===== src/rtl/chan_arb_pkg.sv =====
// rtl/chan_arb_pkg.sv - shared mode constants and round-robin wrap helper
package chan_arb_pkg;

  localparam logic [1:0] MODE_RR     = 2'b00;
  localparam logic [1:0] MODE_FIXED  = 2'b01;
  localparam logic [1:0] MODE_FORCED = 2'b10;

  // Operands are always below 2*n, so a single conditional subtract is a full mod n.
  function automatic int rr_wrap(input int i, input int n);
    return (i >= n) ? i - n : i;
  endfunction

endpackage


===== src/rtl/chan_arb_mux_rr_arbiter.sv =====
// rtl/chan_arb_mux_rr_arbiter.sv - combinational round-robin / fixed-priority grant picker
module rr_arbiter
  import chan_arb_pkg::*;
#(
  parameter int N = 8
) (
  input  logic [N-1:0]         elig,
  input  logic [$clog2(N)-1:0] ptr,
  input  logic                 fixed,
  output logic [N-1:0]         grant,
  output logic [$clog2(N)-1:0] grant_idx
);

  localparam int SW = $clog2(N);

  int   idx;
  logic found;

  // Fixed priority is the same upward scan with the starting point pinned at 0.
  always_comb begin
    grant     = '0;
    grant_idx = '0;
    found     = 1'b0;
    idx       = 0;
    for (int k = 0; k < N; k++) begin
      idx = fixed ? k : rr_wrap(int'(ptr) + k, N);
      if (!found && elig[idx]) begin
        grant[idx] = 1'b1;
        grant_idx  = SW'(idx);
        found      = 1'b1;
      end
    end
  end

endmodule


===== src/rtl/chan_arb_mux.sv =====
// rtl/chan_arb_mux.sv - N-channel arbitrating mux with registered output slot
module chan_arb_mux
  import chan_arb_pkg::*;
#(
  parameter int N  = 8,
  parameter int W  = 8,
  parameter int SW = $clog2(N)
) (
  input  logic           clk,
  input  logic           rst,
  input  logic [N-1:0]   in_valid,
  input  logic [N*W-1:0] in_data,
  output logic [N-1:0]   in_ready,
  input  logic [1:0]     mode,
  input  logic [SW-1:0]  sel,
  output logic           out_valid,
  output logic [W-1:0]   out_data,
  output logic [SW-1:0]  out_ch,
  input  logic           out_ready
);

  logic [SW-1:0] ptr;
  logic [N-1:0]  elig;
  logic [N-1:0]  grant;
  logic [SW-1:0] grant_idx;
  logic          sel_ok;
  logic          slot_open;
  logic          xfer;

  assign sel_ok = int'(sel) < N;

  always_comb begin
    elig = '0;
    if (mode == MODE_FORCED) begin
      if (sel_ok) elig[sel] = in_valid[sel];
    end else begin
      elig = in_valid;
    end
  end

  rr_arbiter #(.N(N)) u_arb (
    .elig      (elig),
    .ptr       (ptr),
    .fixed     (mode == MODE_FIXED),
    .grant     (grant),
    .grant_idx (grant_idx)
  );

  assign slot_open = !out_valid || out_ready;
  // rst gates in_ready so nothing is offered while the output slot is being cleared.
  assign in_ready  = (slot_open && !rst) ? grant : '0;
  assign xfer      = |(in_valid & in_ready);

  always_ff @(posedge clk or posedge rst) begin
    if (rst) begin
      out_valid <= 1'b0;
      out_data  <= '0;
      out_ch    <= '0;
      ptr       <= '0;
    end else if (xfer) begin
      out_valid <= 1'b1;
      out_data  <= in_data[int'(grant_idx)*W +: W];
      out_ch    <= grant_idx;
      ptr       <= SW'(rr_wrap(int'(grant_idx) + 1, N));
    end else if (out_ready) begin
      out_valid <= 1'b0;
    end
  end

endmodule


===== config.mk =====
export PLATFORM = asap7
export DESIGN_NAME = chan_arb_mux
export DESIGN_NICKNAME = d
export VERILOG_FILES = /design/src/rtl/chan_arb_pkg.sv /design/src/rtl/chan_arb_mux_rr_arbiter.sv /design/src/rtl/chan_arb_mux.sv
export SDC_FILE = /design/constraint.sdc
export NUM_CORES = 1
export LEC_CHECK = 0
export BUFFER_PORTS_ARGS = -buffer_cell BUFx2_ASAP7_75t_R
export CAP_MARGIN = 40
export CORE_UTILIZATION = 40
export CORNER = WC
export CTS_CLUSTER_DIAMETER = 20
export DETAILED_ROUTE_END_ITERATION = 6
export PLACE_DENSITY_LB_ADDON = 0.1
export SLEW_MARGIN = 20
export SYNTH_ARGS = -nofsm -noshare
export SYNTH_HDL_FRONTEND = slang
export SYNTH_SLANG_ARGS = --single-unit

===== constraint.sdc =====
# times in ps, capacitances in fF
create_clock -name clk -period 790 [get_ports clk]
set_input_delay 79 -clock clk [delete_from_list [all_inputs] [get_ports clk]]
set_output_delay 79 -clock clk [all_outputs]
set_load 1 [all_outputs]

# After elaboration in Yosys (flattened, before gate mapping)
# Index checks and enable logic that the tools add are counted.
[totals]
wordCells = 177
inputBits = 80
regBits = 15
[classes]
n_eq_ne = 2
n_mux = 88
bitwise = 9
n_shift = 1
n_reduce_logical = 29
magnitude_cmp = 27
n_addsub = 17
[ops]
columns = ["op", "n"]
rows = [
  ["$mux 32", 16],
  ["$ge 32x1->1 const B", 8],
  ["$lt 32x5->1 const B", 8],
  ["$ge 32x5->1 const B", 7],
  ["$sub 32x5->32 const B", 7],
  ["$mux 8", 10],
  ["$shiftx 64x7->8", 1],
  ["$or 8x8->8", 7],
  ["$mux 1", 35],
  ["$bmux 1 s3", 9],
  ["$demux 1 s3", 9],
  ["$mux 3", 9],
  ["$logic_and 1x1->1", 17],
  ["$add 3x3->4 const B", 4],
  ["$and 8x8->8", 2],
  ["$logic_not 1->1", 9],
  ["$add 3x1->4 const B", 2],
  ["$add 3x2->4 const B", 2],
  ["$reduce_or 8->1", 1],
  ["$sub 3x4->5 const B", 1],
  ["$ge 3x4->1 const B", 1],
  ["$ge 4x4->1 const B", 1],
  ["$lt 3x4->1 const B", 1],
  ["$ge 3x1->1 const B", 1],
  ["5 further kinds", 5],
]

# Depth between registers and ports, before layout
# Gate-level depths: netlist of the first run.
[depth]
ltp_word = 35
ltp_mapped = 18
depth_no_buf = 12

# Modules after synthesis
# Synthesis of the first run repeated with hierarchy kept, for this count alone.
[hier_totals]
hier_cells = 407
area_unflattened_um2 = 46.773
[modules_own_cells]
columns = ["module", "cells_each", "area_per_inst_um2", "instances", "seq_area_each_um2"]
rows = [
  ["chan_arb_mux", 208, 25.136, 1, 5.686],
  ["rr_arbiter", 199, 21.637, 1, 0.000],
]

# Worst setup path after synthesis of the first run
# No wires, ideal clock.
[synth_path]
path_type = "reg-to-reg"
startpoint = "reg ptr[0]"
endpoint = "reg out_data[7]"
t_arrival_ps = 863.2
setup_time_ps = 34.6
setup_slack_ps = -107.9
path_stages_with_launch = 17
t_required_ps = 755.4
period_less_slack_ps = 897.9
cell_sequence = "DFFASRHQNx1 BUFx4f INVx3 OA21x2 BUFx6f XNOR2x2 OR5x1 AO21x1 OA211x2 AND2x2 OR5x1 NAND2x1 BUFx3 BUFx2 AOI211x1 AOI211x1 OA31x2"
[synth_via]
elab_chain_len = 31
word_cells_on_any_way = 151
cone_classes = "15 x add/sub; 24 x order compare; 1 x shift; 80 x mux; 8 x bitwise; 23 x reduce/logical"
[synth_lines]
columns = ["item", "line_no", "text"]
rows = [
  ["start: declaration", "chan_arb_mux.sv:22", "logic [SW-1:0] ptr;"],
  ["start signal: assignment", "chan_arb_mux.sv:64", "ptr <= SW'(rr_wrap(int'(grant_idx) + 1, N));"],
  ["branches (longest 31 deep; another with $sub 32x5->32)", "-", ""],
  ["end signal: assignment", "chan_arb_mux.sv:62", "out_data <= in_data[int'(grant_idx)*W +: W];"],
  ["end: declaration", "chan_arb_mux.sv:17", "output logic [W-1:0] out_data,"],
]
# Several ways; the timed one is not identified. The select of a mux whose other input is x is not followed.
# A chain may end at the register's enable or synchronous reset.

# Worst setup path in the final report of the first run
[layout_path]
startpoint = "reg ptr[0]"
endpoint = "reg out_data[2]"
# The elaborated chain is that of the path after synthesis.

==> results of run 1 <==
path summary, 6_finish.rpt:
check / start / end / cells past startpoint
setup / recovery: ptr[0] / out_data[2] / 16
hold reg to reg: out_valid / out_valid / 1
min in group asynchronous: rst / out_ch[2] / 2
setup reg to reg: ptr[0] / out_data[2] / 16
hold / removal: out_ready / out_valid / 2
max in group asynchronous: rst / ptr[0] / 2
cells by family (layout without fill, tap and decap cells):
logic type,after synthesis,in the layout,synth area share (%)
DFF,15,15,11.5
xor gates and xnor gates,7,7,2.30
and+or+nand+nor,146,146,27.6
buffers and inverters,54,256,7.97
AOI/OAI and AO/OA,178,178,50.5
other,1,15,0.0885
layout make-up:
cell class / instances / area, sq um
Multi-Input combinational cell: 331 / 40.4
Sequential cell: 15 / 5.69
Clock buffer: 4 / 0.510
Timing Repair Buffer: 232 / 18.9
Tap cell: 80 / 2.33
Tie cell: 15 / 0.656
Fill cell: 689 / 50.1
Inverter: 20 / 0.991
flip-flops by register name, summed over array words and instances, names as in the netlist:
| register | cells |
|---|---|
| out_ch | 3 |
| out_valid | 1 |
| out_data | 8 |
| ptr | 3 |
synthesized netlist by cell type, types with 10 or more instances:
cell type | instances | share of area [%]
OA31x2 | 20 | 8.9
AND3x1 | 47 | 8.3
OA21x2 | 14 | 2.9
AOI21x1 | 20 | 4.7
AOI211x1 | 19 | 6.7
NAND2x1 | 20 | 3.5
BUFx2 | 21 | 3.1
AND4x1 | 13 | 2.7
AO211x2 | 10 | 4.7
OA211x2 | 20 | 4.7
AO21x1 | 32 | 5.7
DFFASRHQNx1 | 15 | 12
AND2x2 | 23 | 4.1
OR3x1 | 10 | 1.8
OR4x1 | 12 | 2.5
INVx1 | 16 | 1.4
per-layer routing:
layer / GRT usage (%) / up-vias / wire [microns]
M1: - / 2003 / -
M3: 20.4 / 353 / 709
M5: 2.21 / 0 / 50
M2: 23.1 / 2676 / 558
M6: 0 / 0 / 0
M7: 0 / - / 0
M4: 1.58 / 59 / 130
stage by stage:
| step | instances | hold WS, ps |
|---|---|---|
| 6_report | 697 | 14.8 |
| 5_1_grt | 697 | 14.7 |
| 4_1_cts | 693 | 15.4 |
| 3_5_place_dp | 679 | 87.2 |
| 3_3_place_gp | 679 | 86.0 |
| 2_1_floorplan | 415 | 71.5 |
timing repair:
item / 4_1_cts / 5_1_grt
endpoints found under the setup margin: 23 / 23
pin swaps: 17 / 17
cloned: 0 / 1
setup buffers: 10 / 3
resized for setup: 23 / 4
==> impl_metrics.toml, run 1 <==
[run_status]
outcome = "complete, but fails checks"
failed_checks = "negative setup slack"

[place]
numPortBuffers = 99
place_area_sq_um = 66.8
dp_hpwl_mm = 1.21
place_congestion = 0.584
dp_slack_ps = -57.8

[drt]
drtPass1Iterations = 4
via_per_inst = 7.30
drt_iter0_drc = 94
vias = 5091
drt_wl_total_mm = 1.45
ant_nets = 0
routedWlPerCell_microns = 2.08
drc = 0

[sta]
finClkSkew_ps = 4.34
hold_violations = 0
tightest_slew_ps = 215
setup_ws_ps = -56.7
min_period_over_period_pct = 107
rsz0062_at_grt = "yes"
fin_tns_setup_ps = -1007
fmax_mhz = 1180
maxSlewViolCount = 0
slew_headroom_pct = 32.8
setup_viol = 23
post-route-min-period_ps = 847

[floorplanning]
start_util_pct = 41.3
io_pins = 100
fp.dieH_microns = 13.1
row_count = 40
core_sq_um = 120
die_x_microns = 13.1
dieArea_sq_um = 172

[critical_path]
critPathLaunchType = "flop"
cp.arrival_ps = 914
r2r_slack_ps = -57
worstPathCellList = "XNOR2x2 -> AO21x2 -> AO221x1 -> NAND2x1 -> AO21x2 -> AND4x2 -> BUFx6f -> AND4x2 -> BUFx2 -> OAI22x1 -> BUFx5 -> BUFx2 -> AND3x1 -> AOI21x1 -> AOI211x1 -> OA31x2"
crit_family = "compound AO/OA/AOI/OAI gates"
max_stage_delay_ps = 119
crit_slowest_cell = "DFFASRHQNx1"
crit_path_end_kind = "flop"
required_ps = 857
criticalPathCategory = "reg2reg"
path_buf_inv = 4
critPathMaxFanout = 25

[cts]
clk_latency_ps = 72
cts_hold_buf = 0
clockBufferDepth = 2
htreeDepth = 1
numCtsBuffers = 3
cts_tree = "built"
path_clk_slew_ps = 30
cts_sinks = 15
cts_root_buf = "BUFx4"

[grt]
overflow = 0
track_usage_pct = 9.80
grt_pass1_wl_mm = 2.30
grt_pass1_vias = 4744
grt_max_degree = 33

[finish]
utilization_pct = 58.1
design_area_sq_um = 69.5
diodes = 0
mostFrequentLayoutCell = "BUFx2"
syn_to_final_growth_pct = 40.6
fin_nets = 698
drive_gt1_share_pct = 58.3
final_cell_mix = "186 x BUFx2, 47 x AND3x1, 28 x AO21x1"

[logic_synthesis]
syn_inst = 401
ys_seq_area_share_pct = 11.5
synth_cell_types = 43
synth_area_sq_um = 49.4
synth-seq-cells = 15
synthFlopType = "DFFASRHQNx1"
yosys_warnings = 1
async_flop_share_pct = 100
syn_area_per_cell_sq_um = 0.123

[flow_run]
drv_cap = 0

[hold_path]
hp-class = "in2reg"
Power of run 1 is not shown: default switching activity piles up to over one toggle a cycle in this logic, so the estimate is an artifact.
==> run 2: changes to the inputs <==
PLACE_DENSITY_LB_ADDON = 0.25   (was 0.1)
==> run 2 against run 1 <==
Net effect:
- the run still ends with negative setup slack unresolved
- worst setup slack better by 18 ps
- die area is the same
- critical path type is now reg2out
- fmax grew 2.1%
- clock skew down 0.10 ps
- via count is 2.1% higher
- first-iteration DRC count up 24%
- register-to-register slack gained 22 ps
- largest cell class unchanged
- global-route usage about the same
==> impl_metrics.toml, run 2 (same netlist as run 1, synthesis figures left out) <==
[drt]
ant_nets = 0
drtPass1Iterations = 4
routedWlPerCell_microns = 2.05
drt_wl_total_mm = 1.43
drc = 0
vias = 5197
drt_iter0_drc = 117
via_per_inst = 7.43

[grt]
globalRoutem3Util_pct = 20.4
track_usage_pct = 9.78
overflow = 0
m2_usage_pct = 22.9
grt_pass1_vias = 4872
grt_use_m4_pct = 1.88
grt.busiest_layer = "M2"
grt_max_degree = 33
grt_pass1_wl_mm = 2.31

[cts]
clockBufferDepth = 2
htreeDepth = 1
cts_root_buf = "BUFx4"
clk_latency_ps = 72
cts_hold_buf = 0
cts_sinks = 15
cts_tree = "built"
numCtsBuffers = 3
path_clk_slew_ps = 30

[sta]
setup_viol = 21
rsz0062_at_grt = "yes"
tightest_slew_ps = 206
maxSlewViolCount = 0
fmax_mhz = 1210
finClkSkew_ps = 4.24
slew_headroom_pct = 35.7
min_period_over_period_pct = 105
post-route-min-period_ps = 829
hold_violations = 0
setup_ws_ps = -38.9

[finish]
regMostFlops = "out_data"
fillers = 668
multi_input_area_sq_um = 40.6
mostFrequentLayoutCell = "BUFx2"
top_regs = "out_data (8), out_ch (3), ptr (3)"
diodes = 0
design_area_sq_um = 70.4
syn_to_final_growth_pct = 42.5
drive_gt1_share_pct = 59.0
final_cell_mix = "172 x BUFx2, 46 x AND3x1, 32 x BUFx3"
layout.area.seq_sq_um = 5.69
largest_reg_flops = 8
fin_nets = 700

[floorplanning]
start_util_pct = 41.3
dieArea_sq_um = 172
fp.dieH_microns = 13.1
core_sq_um = 120
io_pins = 100
row_count = 40
die_x_microns = 13.1

[critical_path]
crit_family = "simple AND/OR/NAND/NOR gates"
worstPathCellList = "BUFx3 -> INVx4 -> OA21x2 -> XNOR2x2 -> OR5x1 -> AO21x1 -> AND4x2 -> AND4x2 -> BUFx6f -> AO222x2 -> OR3x1 -> BUFx3 -> AND2x4 -> BUFx6f"
path_buf_inv = 5
cp.arrival_ps = 750
required_ps = 711
max_stage_delay_ps = 89
critPathMaxFanout = 7
crit_path_end_kind = "primary output"
crit_slowest_cell = "DFFASRHQNx1"
criticalPathCategory = "reg2out"
critPathLaunchType = "flop"

[flow_run]
drv_cap = 0

[run_status]
failed_checks = "negative setup slack"
outcome = "complete, but fails checks"

[hold_path]
hp-class = "in2reg"

[place]
numPortBuffers = 99
dp_hpwl_mm = 1.16
place_congestion = 0.627
place_area_sq_um = 65.9
-- run 2: final timing paths --
kind,startpoint,to,slack [ps],cells after the start
hold reg to reg,out_valid,out_valid,86,1
setup / recovery,ptr[0],in_ready[1],-39,14
max in group asynchronous,rst,out_data[5],692,2
hold / removal,out_ready,out_valid,15,2
setup reg to reg,ptr[0],out_data[3],-34,15
min in group asynchronous,rst,out_ch[2],55,2
-- run 2: layout make-up --
class                      instances  share of cell area (%)
multi-input combinational        332                    57.6
sequential                        15                    8.07
inverter                          20                    1.41
clock buffer                       4                   0.724
timing repair buffer             233                    27.9
tap                               80                    3.31
tie                               15                   0.931
-- run 2: repair_timing --
| action | in CTS | in global routing |
|---|---|---|
| gates cloned | 2 | 0 |
| resized for setup | 46 | 11 |
| pin swaps | 35 | 14 |
| setup endpoints to repair | 23 | 23 |
| setup buffers | 21 | 4 |
-- run 2: metrics by stage --
stage / setup WS, ps / util (%) / TNS (ps) / hold WS [ps] / instances
floorplan: -60.1 / - / -693 / 71.5 / 415
global placement: -49.8 / 55.1 / -591 / 87.6 / 668
detailed placement: -48.8 / 55.1 / -598 / 89.0 / 668
CTS: -45.5 / 58.3 / -694 / 16.3 / 695
global route: -55.7 / 58.9 / -897 / 14.1 / 699
finish: -38.9 / 58.9 / -518 / 15.1 / 699
-- run 2: worst reg2reg max path, stage delays in order (launching register included) --
cell and delay [ps]:
DFFASRHQNx1 89, BUFx3 42, INVx4 16, OA21x2 46
XNOR2x2 60, OR5x1 80, AO21x1 44, AND4x2 37
AND4x2 38, BUFx3 32, AO222x2 64, OA31x2 41
OR4x2 89, BUFx6f 41, OR4x1 57, OA31x2 43
-- run 2: per-layer routing --
metal,up-vias,wire length [microns]
M7,-,0
M6,0,0
M5,0,47
M4,73,137
M3,369,715
M2,2745,533
M1,2010,-
Power of run 2 is left out for the same reason.
==> run 3: changes to the inputs <==
ABC_AREA = 1   (was default)
==> run 3 against run 2 <==
Net effect:
- the flow still finishes with violations (negative setup slack)
- via count rose by 16%
- global-route usage fell by 0.46 points
- synthesized cell count is 58% higher
- fmax is 2.7% lower
- cell area is 27% higher
- sequential share of layout area shrank 1.7 points
- non-clock buffer count is 39 higher
- die area grew 27%
- clock skew decreased by 0.35 ps
- register-to-register slack worse by 8 ps
- highest routed layer unchanged
- routed wire length is 11% higher
==> impl_metrics.toml, run 3 <==
[sta]
setup_ws_ps = -61.7
setup_viol = 23
finClkSkew_ps = 3.89
min_period_over_period_pct = 108
rsz0062_at_grt = "yes"
hold_violations = 0
maxSlewViolCount = 0
fmax_mhz = 1170
post-route-min-period_ps = 852
slew_headroom_pct = 35.4
fin_tns_setup_ps = -890
holdWs_ps = 48.4
tightest_slew_ps = 207

[hold_path]
hp-class = "in2reg"

[cts]
cts_sinks = 15
cts_root_buf = "BUFx4"
path_clk_slew_ps = 30
htreeDepth = 1
cts_hold_buf = 0
cts_tree = "built"
clk_latency_ps = 72
numCtsBuffers = 3
clockBufferDepth = 2

[grt]
track_usage_pct = 9.32
overflow = 0
grt_pass1_vias = 5919
grt_max_degree = 28
grt_pass1_wl_mm = 2.68

[critical_path]
worstPathCellList = "BUFx6f -> AO21x2 -> AO21x1 -> AND2x2 -> NAND2x2 -> INVx2 -> AOI211x1 -> AOI21x1 -> BUFx6f -> NAND2x2 -> NOR2x2 -> NAND2x2 -> NOR3x2 -> NAND2x2 -> NOR2x1 -> NOR3x1 -> BUFx3 -> NOR2x1 -> BUFx3"
path_buf_inv = 5
cp.arrival_ps = 773
r2r_slack_ps = -43
critPathLaunchType = "flop"
required_ps = 711
criticalPathCategory = "reg2out"
crit_family = "simple AND/OR/NAND/NOR gates"
crit_path_end_kind = "primary output"
crit_slowest_cell = "DFFASRHQNx1"
critPathMaxFanout = 7
max_stage_delay_ps = 97
crit_path_frequent_cell = "NAND2x2"

[drt]
drc = 0
wl_m3_microns = 801
vias = 6023
routedWlPerCell_microns = 1.60
m4WireLength_microns = 131
wl_m2_microns = 613
ant_nets = 0
drt_wl_total_mm = 1.59
drtPass1Iterations = 4
via_per_inst = 6.07
drt_iter0_drc = 59

[finish]
diodes = 0
final_cell_mix = "204 x BUFx2, 100 x INVx1, 86 x NOR2x1"
regMostFlops = "out_data"
fin_nets = 981
top_regs = "out_data (8), out_ch (3), ptr (3)"
largest_reg_flops = 8
mostFrequentLayoutCell = "BUFx2"
fillers = 873
syn_to_final_growth_pct = 37.2
drive_gt1_share_pct = 41.1
design_area_sq_um = 89.5

[logic_synthesis]
synth_area_leader_cell = "AOI21x1"
synth_top_area_share_pct = 14.1
async_flop_share_pct = 100
yosysMostFrequentCell = "INVx1"
synth_common_cells = "107 x INVx1, 93 x NOR2x1, 79 x AOI21x1, 78 x OAI21x1, 76 x NAND2x1"
synth_cell_types = 34
syn_area_per_cell_sq_um = 0.103
synth-seq-cells = 15
ys_top_cells_by_area = "AOI21x1 14%, OAI21x1 14%, NOR2x1 12%, NAND2x1 10%, DFFASRHQNx1 8.7%"
synthFlopType = "DFFASRHQNx1"
syn_inst = 632
yosys_warnings = 1
ys_seq_area_share_pct = 8.72
synth_area_sq_um = 65.2

[floorplanning]
core_sq_um = 158
dieArea_sq_um = 218
row_count = 46
die_x_microns = 14.8
start_util_pct = 41.4
fp.dieH_microns = 14.8
io_pins = 100

[place]
dp_slack_ps = -61.8
dp_hpwl_mm = 1.40
place_area_sq_um = 85.3
place_congestion = 0.577
numPortBuffers = 99

[run_status]
failed_checks = "negative setup slack"
outcome = "complete, but fails checks"

[flow_run]
drv_cap = 0
## run 3: cell families (layout without fill, tap and decap cells)
group,after synthesis,in the layout,synth area share [%]
and+or+nand+nor,279,279,44.7
AOI/OAI and AO/OA,185,186,32.6
buffers and inverters,150,403,13.4
DFF,15,15,8.72
xor gates and xnor gates,2,2,0.492
other,1,15,0.0671
## run 3: path summary, 6_finish.rpt
kind	startpoint	depth (start not counted)	end
min in group asynchronous	rst	2	ptr[2]
worst max register to register	ptr[0]	22	out_data[7]
worst min register to register	out_ch[0]	1	out_ch[0]
worst min-delay path	out_ready	3	out_valid
max in group asynchronous	rst	2	out_ch[1]
worst max-delay path	ptr[0]	19	in_ready[1]
## run 3: worst min-delay path: stages
cell    delay (ps)
BUFx2           19
INVx1           11
AO21x2          34
## run 3: final cells by class
| cell class | count | area (sq um) | share of cell area (%) |
|---|---|---|---|
| multi-input combinational | 467 | 51.5 | 57.6 |
| timing repair buffer | 272 | 22.3 | 24.9 |
| inverter | 126 | 6.18 | 6.91 |
| sequential | 15 | 5.69 | 6.36 |
| tap | 92 | 2.68 | 3.00 |
| tie | 15 | 0.656 | 0.733 |
| clock buffer | 4 | 0.379 | 0.424 |
| timing repair inverter | 1 | 0.0875 | 0.0978 |
## run 3: timing repair
action                                  in CTS  in global routing
setup buffers                               16                 11
cloned                                       2                  0
gates resized for setup                     42                 15
endpoints found under the setup margin      23                 23
pin swaps                                   49                 20
## run 3: through the flow
step	instances	utilization [%]
2_1_floorplan	646	-
3_3_place_gp	959	54.1
3_5_place_dp	959	54.1
4_1_cts	981	55.9
5_1_grt	992	56.8
6_report	992	56.8
## run 3: metal layers
metal	up-vias	track usage [%]	share of wire [%]
M5	0	1.63	2.8
M3	293	19.7	50
M7	-	0	0
M2	3152	21.6	39
M1	2523	-	-
M4	55	1.88	8.2
M6	0	0	0
Power of run 3 is left out for the same reason.
